**config.mk**
```make
export PLATFORM = ihp-sg13g2
export DESIGN_NAME = fp_addsub_seq
export DESIGN_NICKNAME = d
export VERILOG_FILES = /design/src/rtl/fp_addsub_seq_pkg.sv /design/src/rtl/fp_addsub_seq_adder.sv /design/src/rtl/fp_addsub_seq.sv
export SDC_FILE = /design/constraint.sdc
export NUM_CORES = 1
export LEC_CHECK = 0
export BUFFER_PORTS_ARGS = -buffer_cell sg13g2_buf_2
export CORE_ASPECT_RATIO = 0.5
export CORE_UTILIZATION = 55
export CTS_BUF_LIST = sg13g2_buf_16
export CTS_CLUSTER_SIZE = 6
export DETAILED_ROUTE_END_ITERATION = 12
export GPL_ROUTABILITY_DRIVEN = 0
export PLACE_DENSITY = 0.74
export SKIP_LAST_GASP = 1
export SYNTH_ARGS = -nofsm -noshare
export SYNTH_HDL_FRONTEND = slang
export SYNTH_SLANG_ARGS = --single-unit
```
**constraint.sdc**
```tcl
create_clock -name clk -period 6.65 [get_ports clk]
set_clock_uncertainty 0.2 [all_clocks]
set_input_delay 0.3325 -clock clk [delete_from_list [all_inputs] [get_ports clk]]
set_output_delay 0.3325 -clock clk [all_outputs]
set_load 0.01 [all_outputs]
```
**src/rtl/fp_addsub_seq_pkg.sv**
```systemverilog
// fp_addsub_seq_pkg
//   Shared definitions for the multi-cycle binary32 add/sub sequencer:
//   field widths, the datapath width used around the shared adder,
//   the default canonical NaN, exception bit positions and the FSM states.
package fp_addsub_seq_pkg;

    localparam int EXP_W = 8;
    localparam int MAN_W = 23;
    localparam int SIG_W = MAN_W + 1;   // significand with hidden bit
    localparam int SUM_W = SIG_W + 1;   // significand sum with carry bit

    localparam logic [EXP_W-1:0] EXP_MAX = '1;
    localparam logic [31:0]      QNAN_DEFAULT = 32'h7FC0_0000;

    // exc = {invalid, overflow, underflow}
    localparam int EXC_INVALID   = 2;
    localparam int EXC_OVERFLOW  = 1;
    localparam int EXC_UNDERFLOW = 0;

    typedef enum logic [2:0] {
        ST_IDLE,
        ST_UNPACK,
        ST_EXPD,
        ST_ALIGN,
        ST_MADD,
        ST_MNEG,
        ST_NORM,
        ST_DONE
    } state_e;

endpackage

```
**src/rtl/fp_addsub_seq_adder.sv**
```systemverilog
// adder_26bit
//   Plain 26-bit ripple/inferred adder shared by the add/sub sequencer.
//   in1, in2 : addends
//   s        : 26-bit sum
//   cout     : carry out of bit 25
module adder_26bit (
    input  logic [25:0] in1,
    input  logic [25:0] in2,
    output logic [25:0] s,
    output logic        cout
);

    assign {cout, s} = {1'b0, in1} + {1'b0, in2};

endmodule

```
**src/rtl/fp_addsub_seq.sv**
```systemverilog
// fp_addsub_seq
//   Multi-cycle IEEE754 binary32 add/subtract. One adder_26bit instance is
//   time-multiplexed for exponent difference, significand add/sub and
//   negation. Denormal inputs are flushed to zero; alignment truncates.
//   clk, rst            : clock, asynchronous active-high reset
//   in_valid/in_ready   : operand handshake (in_ready only when idle)
//   op                  : 0 = a+b, 1 = a-b
//   a, b                : binary32 operands
//   out_valid/out_ready : result handshake
//   result              : binary32 result
//   exc                 : {invalid, overflow, underflow}, valid with out_valid
module fp_addsub_seq
    import fp_addsub_seq_pkg::*;
#(
    parameter logic [31:0] QNAN    = QNAN_DEFAULT,
    parameter int          MAX_LAT = 32
) (
    input  logic        clk,
    input  logic        rst,
    input  logic        in_valid,
    output logic        in_ready,
    input  logic        op,
    input  logic [31:0] a,
    input  logic [31:0] b,
    output logic        out_valid,
    input  logic        out_ready,
    output logic [31:0] result,
    output logic [2:0]  exc
);

    state_e state_q, state_d;

    // Operand registers; sb holds the effective sign of b (op folded in).
    logic             sa_q, sa_d, sb_q, sb_d;
    logic [EXP_W-1:0] ea_q, ea_d, eb_q, eb_d;
    logic [SIG_W-1:0] ma_q, ma_d, mb_q, mb_d;
    logic [EXP_W-1:0] d_q, d_d;
    logic [SUM_W-1:0] sum_q, sum_d;
    logic             sign_q, sign_d;
    logic [31:0]      result_q, result_d;
    logic [2:0]       exc_q, exc_d;
    logic [5:0]       lat_q, lat_d;

    // Shared adder: in1={x,1}, in2={y,cin} yields x+y+cin in s[25:1].
    logic [SUM_W-1:0] add_x, add_y, add_sum;
    logic             add_cin, add_cout;
    logic [25:0]      add_s;

    adder_26bit u_adder (
        .in1  ({add_x, 1'b1}),
        .in2  ({add_y, add_cin}),
        .s    (add_s),
        .cout (add_cout)
    );

    assign add_sum = add_s[25:1];

    logic eff_sub;
    logic a_nan, b_nan, a_inf, b_inf, a_zero, b_zero;

    // Swapping exchanges sign/exponent/significand together, so the xor
    // of the two effective signs is invariant.
    assign eff_sub = sa_q ^ sb_q;

    assign a_nan  = (ea_q == EXP_MAX) && (ma_q[MAN_W-1:0] != '0);
    assign b_nan  = (eb_q == EXP_MAX) && (mb_q[MAN_W-1:0] != '0);
    assign a_inf  = (ea_q == EXP_MAX) && (ma_q[MAN_W-1:0] == '0);
    assign b_inf  = (eb_q == EXP_MAX) && (mb_q[MAN_W-1:0] == '0);
    assign a_zero = (ea_q == '0);
    assign b_zero = (eb_q == '0);

    always_comb begin
        state_d  = state_q;
        sa_d     = sa_q;
        sb_d     = sb_q;
        ea_d     = ea_q;
        eb_d     = eb_q;
        ma_d     = ma_q;
        mb_d     = mb_q;
        d_d      = d_q;
        sum_d    = sum_q;
        sign_d   = sign_q;
        result_d = result_q;
        exc_d    = exc_q;
        lat_d    = lat_q;
        add_x    = '0;
        add_y    = '0;
        add_cin  = 1'b0;

        if ((state_q != ST_IDLE) && (state_q != ST_DONE) && (lat_q != '1)) begin
            lat_d = lat_q + 6'd1;
        end

        unique case (state_q)
            ST_IDLE: begin
                if (in_valid) begin
                    sa_d    = a[31];
                    ea_d    = a[30:23];
                    ma_d    = {1'b1, a[22:0]};
                    sb_d    = b[31] ^ op;
                    eb_d    = b[30:23];
                    mb_d    = {1'b1, b[22:0]};
                    lat_d   = '0;
                    state_d = ST_UNPACK;
                end
            end

            ST_UNPACK: begin
                exc_d   = '0;
                state_d = ST_DONE;
                if (a_nan || b_nan) begin
                    result_d           = QNAN;
                    exc_d[EXC_INVALID] = 1'b1;
                end else if (a_inf && b_inf) begin
                    if (eff_sub) begin
                        result_d           = QNAN;
                        exc_d[EXC_INVALID] = 1'b1;
                    end else begin
                        result_d = {sa_q, EXP_MAX, {MAN_W{1'b0}}};
                    end
                end else if (a_inf) begin
                    result_d = {sa_q, EXP_MAX, {MAN_W{1'b0}}};
                end else if (b_inf) begin
                    result_d = {sb_q, EXP_MAX, {MAN_W{1'b0}}};
                end else if (a_zero && b_zero) begin
                    result_d = {sa_q & sb_q, 31'd0};
                end else if (b_zero) begin
                    result_d = {sa_q, ea_q, ma_q[MAN_W-1:0]};
                end else if (a_zero) begin
                    result_d = {sb_q, eb_q, mb_q[MAN_W-1:0]};
                end else begin
                    state_d = ST_EXPD;
                end
            end

            ST_EXPD: begin
                add_x   = {{(SUM_W-EXP_W){1'b0}}, ea_q};
                add_y   = ~{{(SUM_W-EXP_W){1'b0}}, eb_q};
                add_cin = 1'b1;
                // No carry out means ea < eb: swap and recompute once.
                if (!add_cout) begin
                    sa_d = sb_q;
                    sb_d = sa_q;
                    ea_d = eb_q;
                    eb_d = ea_q;
                    ma_d = mb_q;
                    mb_d = ma_q;
                end else begin
                    d_d     = add_sum[EXP_W-1:0];
                    state_d = ST_ALIGN;
                end
            end

            ST_ALIGN: begin
                mb_d    = (d_q >= 8'd25) ? '0 : (mb_q >> d_q);
                sign_d  = sa_q;
                state_d = ST_MADD;
            end

            ST_MADD: begin
                add_x = {1'b0, ma_q};
                if (eff_sub) begin
                    add_y   = ~{1'b0, mb_q};
                    add_cin = 1'b1;
                end else begin
                    add_y   = {1'b0, mb_q};
                end
                sum_d   = add_sum;
                state_d = (eff_sub && !add_cout) ? ST_MNEG : ST_NORM;
            end

            ST_MNEG: begin
                add_x   = '0;
                add_y   = ~sum_q;
                add_cin = 1'b1;
                sum_d   = add_sum;
                sign_d  = ~sign_q;
                state_d = ST_NORM;
            end

            ST_NORM: begin
                // ea_q doubles as the result exponent counter here.
                if (sum_q == '0) begin
                    result_d = '0;
                    exc_d    = '0;
                    state_d  = ST_DONE;
                end else if (sum_q[SUM_W-1]) begin
                    if (ea_q == (EXP_MAX - 8'd1)) begin
                        result_d            = {sign_q, EXP_MAX, {MAN_W{1'b0}}};
                        exc_d               = '0;
                        exc_d[EXC_OVERFLOW] = 1'b1;
                        state_d             = ST_DONE;
                    end else begin
                        sum_d = sum_q >> 1;
                        ea_d  = ea_q + 8'd1;
                    end
                end else if (!sum_q[SIG_W-1]) begin
                    if (ea_q == 8'd1) begin
                        result_d             = {sign_q, 31'd0};
                        exc_d                = '0;
                        exc_d[EXC_UNDERFLOW] = 1'b1;
                        state_d              = ST_DONE;
                    end else begin
                        sum_d = sum_q << 1;
                        ea_d  = ea_q - 8'd1;
                    end
                end else begin
                    result_d = {sign_q, ea_q, sum_q[MAN_W-1:0]};
                    exc_d    = '0;
                    state_d  = ST_DONE;
                end
            end

            ST_DONE: begin
                if (out_ready) begin
                    state_d = ST_IDLE;
                end
            end

            default: begin
                state_d = ST_IDLE;
            end
        endcase
    end

    always_ff @(posedge clk or posedge rst) begin
        if (rst) begin
            state_q  <= ST_IDLE;
            sa_q     <= 1'b0;
            sb_q     <= 1'b0;
            ea_q     <= '0;
            eb_q     <= '0;
            ma_q     <= '0;
            mb_q     <= '0;
            d_q      <= '0;
            sum_q    <= '0;
            sign_q   <= 1'b0;
            result_q <= '0;
            exc_q    <= '0;
            lat_q    <= '0;
        end else begin
            state_q  <= state_d;
            sa_q     <= sa_d;
            sb_q     <= sb_d;
            ea_q     <= ea_d;
            eb_q     <= eb_d;
            ma_q     <= ma_d;
            mb_q     <= mb_d;
            d_q      <= d_d;
            sum_q    <= sum_d;
            sign_q   <= sign_d;
            result_q <= result_d;
            exc_q    <= exc_d;
            lat_q    <= lat_d;
        end
    end

    // Busy-cycle bound and adder carry-injection sanity.
    always_ff @(posedge clk) begin
        if (!rst) begin
            assert (int'(lat_q) < MAX_LAT);
            assert (add_s[0] == ~add_cin);
        end
    end

    assign in_ready  = (state_q == ST_IDLE);
    assign out_valid = (state_q == ST_DONE);
    assign result    = result_q;
    assign exc       = exc_q;

endmodule

```
==> results of run 1 <==
[final cells by class]
| cell class | instances | area, sq um | area share (%) |
|---|---|---|---|
| Clock buffer | 49 | 2220 | 8.93 |
| Clock inverter | 10 | 54.4 | 0.219 |
| Inverter | 55 | 301 | 1.21 |
| Multi-Input combinational cell | 1246 | 13300 | 53.3 |
| Sequential cell | 138 | 6760 | 27.2 |
| Timing Repair Buffer | 287 | 2270 | 9.13 |
[cells in the mapped netlist, types with 2 or more instances]
master	number	area share [%]
a21o_1	35	2.0
a21oi_1	112	4.5
a21oi_2	2	0.13
a221oi_1	63	4.0
a22oi_1	87	4.1
and2_1	26	1.0
and3_1	6	0.33
and4_1	4	0.25
buf_1	185	5.9
buf_2	31	1.2
buf_4	20	1.3
buf_8	23	2.4
dfrbpq_1	138	30
inv_1	54	1.3
mux2_1	94	7.5
mux4_1	14	2.3
nand2_1	196	6.2
nand2_2	3	0.14
nand2b_1	30	1.2
nand3_1	20	0.80
nand3b_1	10	0.56
nand4_1	23	1.1
nor2_1	113	3.6
nor2b_1	35	1.4
nor3_1	54	2.1
nor4_1	22	1.1
nor4_2	2	0.19
o21ai_1	192	7.6
or2_1	18	0.72
or3_1	10	0.56
or4_1	8	0.51
xnor2_1	57	3.6
xor2_1	9	0.57
[sequential cells by signal, indices dropped and copies added (netlist names), 3 cells and up]
name     flops
result      32
sum_q       25
ma_q        24
mb_q        24
d_q          8
ea_q         8
eb_q         8
exc          3
state_q      3
[cells in the final DEF, fill, tap and decap left out, types with 2 or more instances in the layout]
| cell | instances |
|---|---|
| xnor2_1 | 57 |
| nand3_1 | 20 |
| a21oi_2 | 2 |
| mux2_1 | 94 |
| o21ai_1 | 192 |
| buf_1 | 182 |
| nand4_1 | 23 |
| xor2_1 | 9 |
| nand2b_1 | 30 |
| buf_2 | 105 |
| buf_16 | 49 |
| nor4_2 | 2 |
| nor2b_1 | 35 |
| nand2_1 | 196 |
| inv_1 | 64 |
| nor2_1 | 113 |
| mux4_1 | 14 |
| and4_1 | 4 |
| and3_1 | 6 |
| and2_1 | 26 |
| or4_1 | 8 |
| a21oi_1 | 112 |
| a22oi_1 | 87 |
| dfrbpq_1 | 138 |
| or3_1 | 10 |
| nor4_1 | 22 |
| nand3b_1 | 10 |
| nand2_2 | 3 |
| or2_1 | 18 |
| a221oi_1 | 63 |
| a21o_1 | 35 |
| nor3_1 | 54 |
[worst max-delay path: stages, from the launching register on]
cell      delay, ps
dfrbpq_1        180
buf_1           170
buf_1           210
nor2b_1         150
buf_1           170
buf_1           230
nand2_2         130
buf_1           250
o21ai_1         210
a22oi_1         190
or4_1           130
a221oi_1         70
a21o_1          180
a221oi_1        390
nor4_2          180
buf_1           210
nor3_1          490
buf_1           270
buf_1           190
buf_1           140
nor2_1           50
a21oi_1          80
[power groups by stage]
| stage | Combinational, uW | Sequential (uW) | Clock [uW] |
|---|---|---|---|
| floorplan | 2760 | 1750 | 0 |
| global placement | 3180 | 1980 | 0 |
| detailed placement | 3240 | 1980 | 0 |
| CTS | 3270 | 1980 | 1450 |
| global route | 3650 | 2020 | 1490 |
| finish | 3390 | 1990 | 1450 |
[through the flow]
stage | hold WS [ps] | worst slack [ps] | cells | total power [uW]
floorplan | 87.5 | 3550 | 1698 | 4520
global placement | 71.5 | 2560 | 1726 | 5160
detailed placement | 74.8 | 2400 | 1726 | 5230
CTS | 43.8 | 2350 | 1785 | 6700
global route | 54.6 | 1890 | 1785 | 7160
finish | 75.7 | 2040 | 1785 | 6840
[cells by family (layout without fill, tap and decap cells)]
family	after synthesis	count (layout)
compound gates	491	491
simple gates	581	581
buf+inv	314	401
flops	138	138
mux	108	108
xor+xnor	66	66
[routing by layer]
| metal | GRT usage (%) | vias to the layer above | wire length (microns) |
|---|---|---|---|
| Metal2 | 30.7 | 6123 | 26600 |
| Metal5 | 0.317 | - | 518 |
| Metal3 | 23.7 | 858 | 29500 |
| Metal1 | - | 6201 | - |
| Metal4 | 0.658 | 41 | 4760 |
[worst min-delay path by stage]
stage | start | depth (start not counted) | to | slack (ps)
final | result[20] | 2 | result[20] | 80
after global routing | b[29] | 3 | eb_q[6] | 50
after CTS | b[29] | 3 | eb_q[6] | 40
after detailed placement | result[18] | 2 | result[18] | 70
after global placement | result[16] | 2 | result[16] | 70
after floorplan | result[31] | 2 | result[31] | 90
==> key figures, run 1 <==
Pwr
  – Logic gate share of total power: 49.6%
  – Worst IR drop on VDD: 4.66 mV
  – Register share of total power: 29.2%
  – PD cells: 275 mW/mm^2
  – Psw: 2840 uW
  – Int Power: 3990 uW
  – Switching Fraction: 41.5%
  – Cell leakage power: 1.12 uW
  – Power share of the clock group: 21.2%

Place
  – Area post-placement: 0.0226 sq mm
  – I/O Buffers: 105
  – DP Wirelength: 48400 microns

Clock network
  – Later-pin clock latency in the skew report: 290 ps
  – Post-CTS sizing: 0
  – Setup bufs post-CTS: 0
  – CTS tree: built
  – CTS H-tree depth: 5
  – Clock Pin Slew Worst Setup and Hold Paths: 20 ps
  – Longest Clk Path Bufs: 3
  – Clk root buf: buf_16
  – Sink count of the clock tree: 138
  – Total CTS buffers: 49
  – Hold-fix buffers at CTS: 0

Critical path
  – Register-to-register setup slack: 2040 ps
  – R2r endpoint: mb_q[19]
  – Crit path launch: state_q[2]
  – Crit path DAT: 4560 ps
  – Type of origin of the critical path: flip-flop
  – CP Capture Point: mb_q[19]
  – Crit Path Class: reg -> reg
  – Worst Path Max Fanout: 8
  – Crit end category: flip-flop
  – Reg2Reg Depth: 21
  – RR Startpoint: state_q[2]
  – Data required time of the critical path: 6600 ps

Synth
  – Seq cells post-synth: 138
  – Mapped Avg Cell Area: 13.4 sq um
  – Compound-Gate Fraction of Synth Area: 22.3%
  – Post-synthesis simple-gate area fraction: 21.9%
  – Top_reg_cell synth: dfrbpq_1
  – Post-synthesis sequential area ratio: 29.7%
  – Multiplexer area fraction after synthesis: 9.82%
  – Xor and xnor area share after synthesis: 4.20%
  – Synth Instances: 1698
  – Synth Cell Area: 0.0228 sq mm
  – Ys Warns: 1
  – Synth Net Count: 1767
  – Largest family of logic cells by synthesized area: compound AO/OA/AOI/OAI gates
  – Post-synth cell types: 35

Outcome
  – Failing checks: fanout limit
  – Outcome: finished, violations left

Finish
  – Share of cells above drive strength 1: 9.13%
  – Fin util: 61.9%
  – Nets: 1846
  – Ant diodes: 0
  – Final Instance Area: 0.0249 sq mm
  – Area grow syn2layout: 9.18%
  – Layout fillers: 2110

Timing
  – F_max: 217 MHz
  – Slew Limit Fails: 0
  – Final Cycle Share: 69.3%
  – Min cycle time layout: 4610 ps
  – Finish-stage setup viols: 0
  – Fin Setup TNS: 0 ps
  – Slew headroom: 76.3%
  – Worst Tran Pin Value: 595 ps
  – RSZ-0062 raised after global routing: false
  – Max-fanout violation count: 1
  – Fin. Hold Viols: 0

Drt
  – Routed Antenna Nets: 0
  – WL final: 61400 microns
  – DR WL/cell: 34.4 microns
  – Drt drc: 0
  – First DRT Iteration DRCs: 1351
  – Via count: 13200
  – Via/cell ratio: 7.41
  – Drt pass-1 iters: 5

Job
  – Max-Cap Viols: 0

Floorplan
  – Num ports: 106
  – Initial core utilization: 56.7%
  – Tap cells: 0
  – Row Count: 37
  – Die Span Y: 179 microns
  – Die Wd: 323 microns
  – Core ar.: 0.0402 sq mm
  – Die area: 0.0578 sq mm

Global route
  – Vias in the first global route: 12500
  – Global route total overflow: 0
  – Initial antenna violation count: 0
  – Overall routing resource usage: 13.7%
  – Largest net degree at the start of global routing: 17
  – First-pass GRT wire length: 91000 microns

Min path
  – Worst min-delay path class: reg -> reg
Note: power is estimated with default switching activity, not from simulation.
==> run 2: changes to the inputs <==
--- a/config.mk
+++ b/config.mk
@@ -12,7 +12,7 @@
 export CTS_CLUSTER_SIZE = 6
 export DETAILED_ROUTE_END_ITERATION = 12
 export GPL_ROUTABILITY_DRIVEN = 0
-export PLACE_DENSITY = 0.74
+export PLACE_DENSITY = 0.77
 export SKIP_LAST_GASP = 1
 export SYNTH_ARGS = -nofsm -noshare
 export SYNTH_HDL_FRONTEND = slang
==> constraint.sdc (replaced) <==
create_clock -name clk -period 3.8 [get_ports clk]
set_clock_uncertainty 0.2 [all_clocks]
set_input_delay 0.19 -clock clk [delete_from_list [all_inputs] [get_ports clk]]
set_output_delay 0.19 -clock clk [all_outputs]
set_load 0.01 [all_outputs]
==> run 2 against run 1 <==
Compared with the run above:
- the run still ends with fanout limit unresolved
- sequential cell count unchanged
- sequential share of layout area is 1.2 points lower
- first-iteration DRC count up 13%
==> key figures, run 2 (same netlist as run 1, synthesis figures left out) <==
Drt
  – Drt pass-1 iters: 6 (+1)
  – Metal2 WL: 27100 microns (+2.2%)
  – Routed Antenna Nets: 0 (unchanged)
  – Detail Route Metal4 WL: 6450 microns (+36%)
  – Metal3 Wirelength: 29200 microns (-1.0%)
  – First DRT Iteration DRCs: 1521 (+13%)
  – Via/cell ratio: 7.57 (+2.2%)
  – Drt drc: 0 (unchanged)
  – DR top layer: Metal5
  – Via count: 14100 (+6.7%)
  – WL final: 63700 microns (+3.8%)
  – DR WL/cell: 34.2 microns (-0.55%)

Global route
  – First-pass GRT wire length: 94800 microns (+4.1%)
  – Overall routing resource usage: 14.3% (+0.56 points)
  – Largest net degree at the start of global routing: 17 (unchanged)
  – Vias in the first global route: 13000 (+4.1%)
  – Initial antenna violation count: 0 (unchanged)
  – Global route total overflow: 0 (unchanged)

Floorplan
  – Tap cells: 0 (unchanged)
  – Core ar.: 0.0402 sq mm (unchanged)
  – Die area: 0.0578 sq mm (unchanged)
  – Die Span Y: 179 microns (unchanged)
  – Row Count: 37 (unchanged)
  – Die Wd: 323 microns (unchanged)
  – Initial core utilization: 56.7% (unchanged)
  – Num ports: 106 (unchanged)

Critical path
  – Crit path launch: state_q[0]
  – Family with the most delay on the worst path: buffers and inverters
  – Crit Path Class: reg -> reg
  – Worst path bufs/invs: 6 (-3)
  – CP Cell Sequence: buf_1 -> buf_1 -> buf_1 -> nor2_1 -> a22oi_1 -> nand4_1 -> a21oi_1 -> or3_1 -> a221oi_1 -> a21o_1 -> a221oi_1 -> nor4_2 -> nor3_1 -> buf_2 -> buf_1 -> buf_1 -> nor2_1 -> a21oi_1
  – RR Startpoint: state_q[0]
  – Type of origin of the critical path: flip-flop
  – Data required time of the critical path: 3750 ps (-2850 ps)
  – Worst Path Max Fanout: 8 (unchanged)
  – Crit end category: flip-flop
  – Most common cell on crit path: buf_1
  – Crit path DAT: 3590 ps (-970 ps)
  – CP max stage cell: dfrbpq_1
  – Worst path max stage delay: 300 ps (-190 ps)

Timing
  – Worst Tran Pin Value: 550 ps (-44.7 ps)
  – Smallest hold slack: 32.8 ps (-42.9 ps)
  – Min cycle time layout: 3640 ps (-975 ps)
  – Finish-stage setup viols: 0 (unchanged)
  – Final Cycle Share: 95.7% (+26 points)
  – Fin Setup TNS: 0 ps (unchanged)
  – Fin. Hold Viols: 0 (unchanged)
  – Max-fanout violation count: 1 (unchanged)
  – F_max: 275 MHz (+27%)
  – Slew Limit Fails: 0 (unchanged)
  – RSZ-0062 raised after global routing: false
  – Slew headroom: 78.1% (+1.8 points)

Finish
  – Nets: 1924 (+4.2%)
  – Ant diodes: 0 (unchanged)
  – Commonest non-fill, non-tap cell in the layout: nand2_1
  – Share of cells above drive strength 1: 9.23% (+0.10 points)
  – Final Instance Area: 0.0260 sq mm (+4.6%)
  – Max reg flops: 32 (unchanged)
  – Layout fillers: 1970 (-6.6%)
  – Area grow syn2layout: 14.2%
  – Commonest non-fill, non-tap cells in the layout: nand2_1, o21ai_1, buf_1, dfrbpq_1

Pwr
  – Cell leakage power: 1.09 uW (-2.9%)
  – Total Power: 12100 uW (+77%)
  – PD cells: 466 mW/mm^2 (+70%)
  – Worst IR drop on VDD: 10.5 mV (+120%)

Clock network
  – Longest Clk Path Bufs: 3 (unchanged)
  – Total CTS buffers: 49 (unchanged)
  – CTS H-tree depth: 5 (unchanged)
  – Sink count of the clock tree: 138 (unchanged)
  – Later-pin clock latency in the skew report: 300 ps (about the same)
  – Clk root buf: buf_16
  – Clock Pin Slew Worst Setup and Hold Paths: 20 ps (about the same)
  – Post-CTS sizing: 0 (unchanged)
  – CTS tree: built

Job
  – Max-Cap Viols: 0 (unchanged)

Place
  – DP Wirelength: 48800 microns (+0.87%)
  – Area post-placement: 0.0228 sq mm (+0.71%)
  – I/O Buffers: 105 (unchanged)

Min path
  – Worst min-delay path class: in -> reg
  – Worst Hold Launch: b[19]

Outcome
  – Outcome: finished, violations left
  – Failing checks: fanout limit
==> run 2: per-layer routing <==
layer	track usage [%]	up-vias
Metal1	-	6383
Metal2	32.9	6441
Metal3	24.0	1187
Metal4	0.764	97
Metal5	0.293	-
==> run 2: area by class of cell <==
type / instances / area, sq um / area share (%)
clock buffers: 49 / 2220 / 8.54
clock inverters: 10 / 54.4 / 0.209
inverters: 55 / 301 / 1.16
multi-input cells: 1246 / 13300 / 51.0
flip-flops and latches: 138 / 6760 / 26.0
repair buffers: 365 / 3410 / 13.1
==> run 2: worst register-to-register path: cells and delay by family (launching register included) <==
kind	cells	stage delay, ps
AO/OA/AOI/OAI	6	1000
buffers and inverters	6	1080
flip-flops	1	300
AND/OR/NAND/NOR	6	930
==> run 2: timing repair <==
action,4_1_cts,5_1_grt
hold buffers,59,1
hold endpoints to repair,59,1
setup buffers,0,0
==> run 2: metrics by stage <==
step           utilization (%)  std cells  worst slack, ps
2_1_floorplan                -       1698              846
3_3_place_gp              56.6       1744              516
3_5_place_dp              56.6       1744              388
4_1_cts                   64.7       1862              367
5_1_grt                   64.7       1863             6.90
6_report                  64.7       1863              163
==> run 2: final timing paths <==
check / slack (ps) / cells past startpoint / endpoint
max: 160 / 18 / mb_q[16]
min: 30 / 4 / mb_q[19]
max reg2reg: 160 / 18 / mb_q[16]
min reg2reg: 80 / 2 / result[23]
max in group asynchronous: 1880 / 7 / ea_q[4]
min in group asynchronous: 440 / 3 / mb_q[17]
==> run 2: power by group <==
group,internal [uW],switching [uW],total [uW]
Clock,1870,682,2560
Combinational,2280,3780,6060
Sequential,2920,594,3510
Total,7070,5050,12100
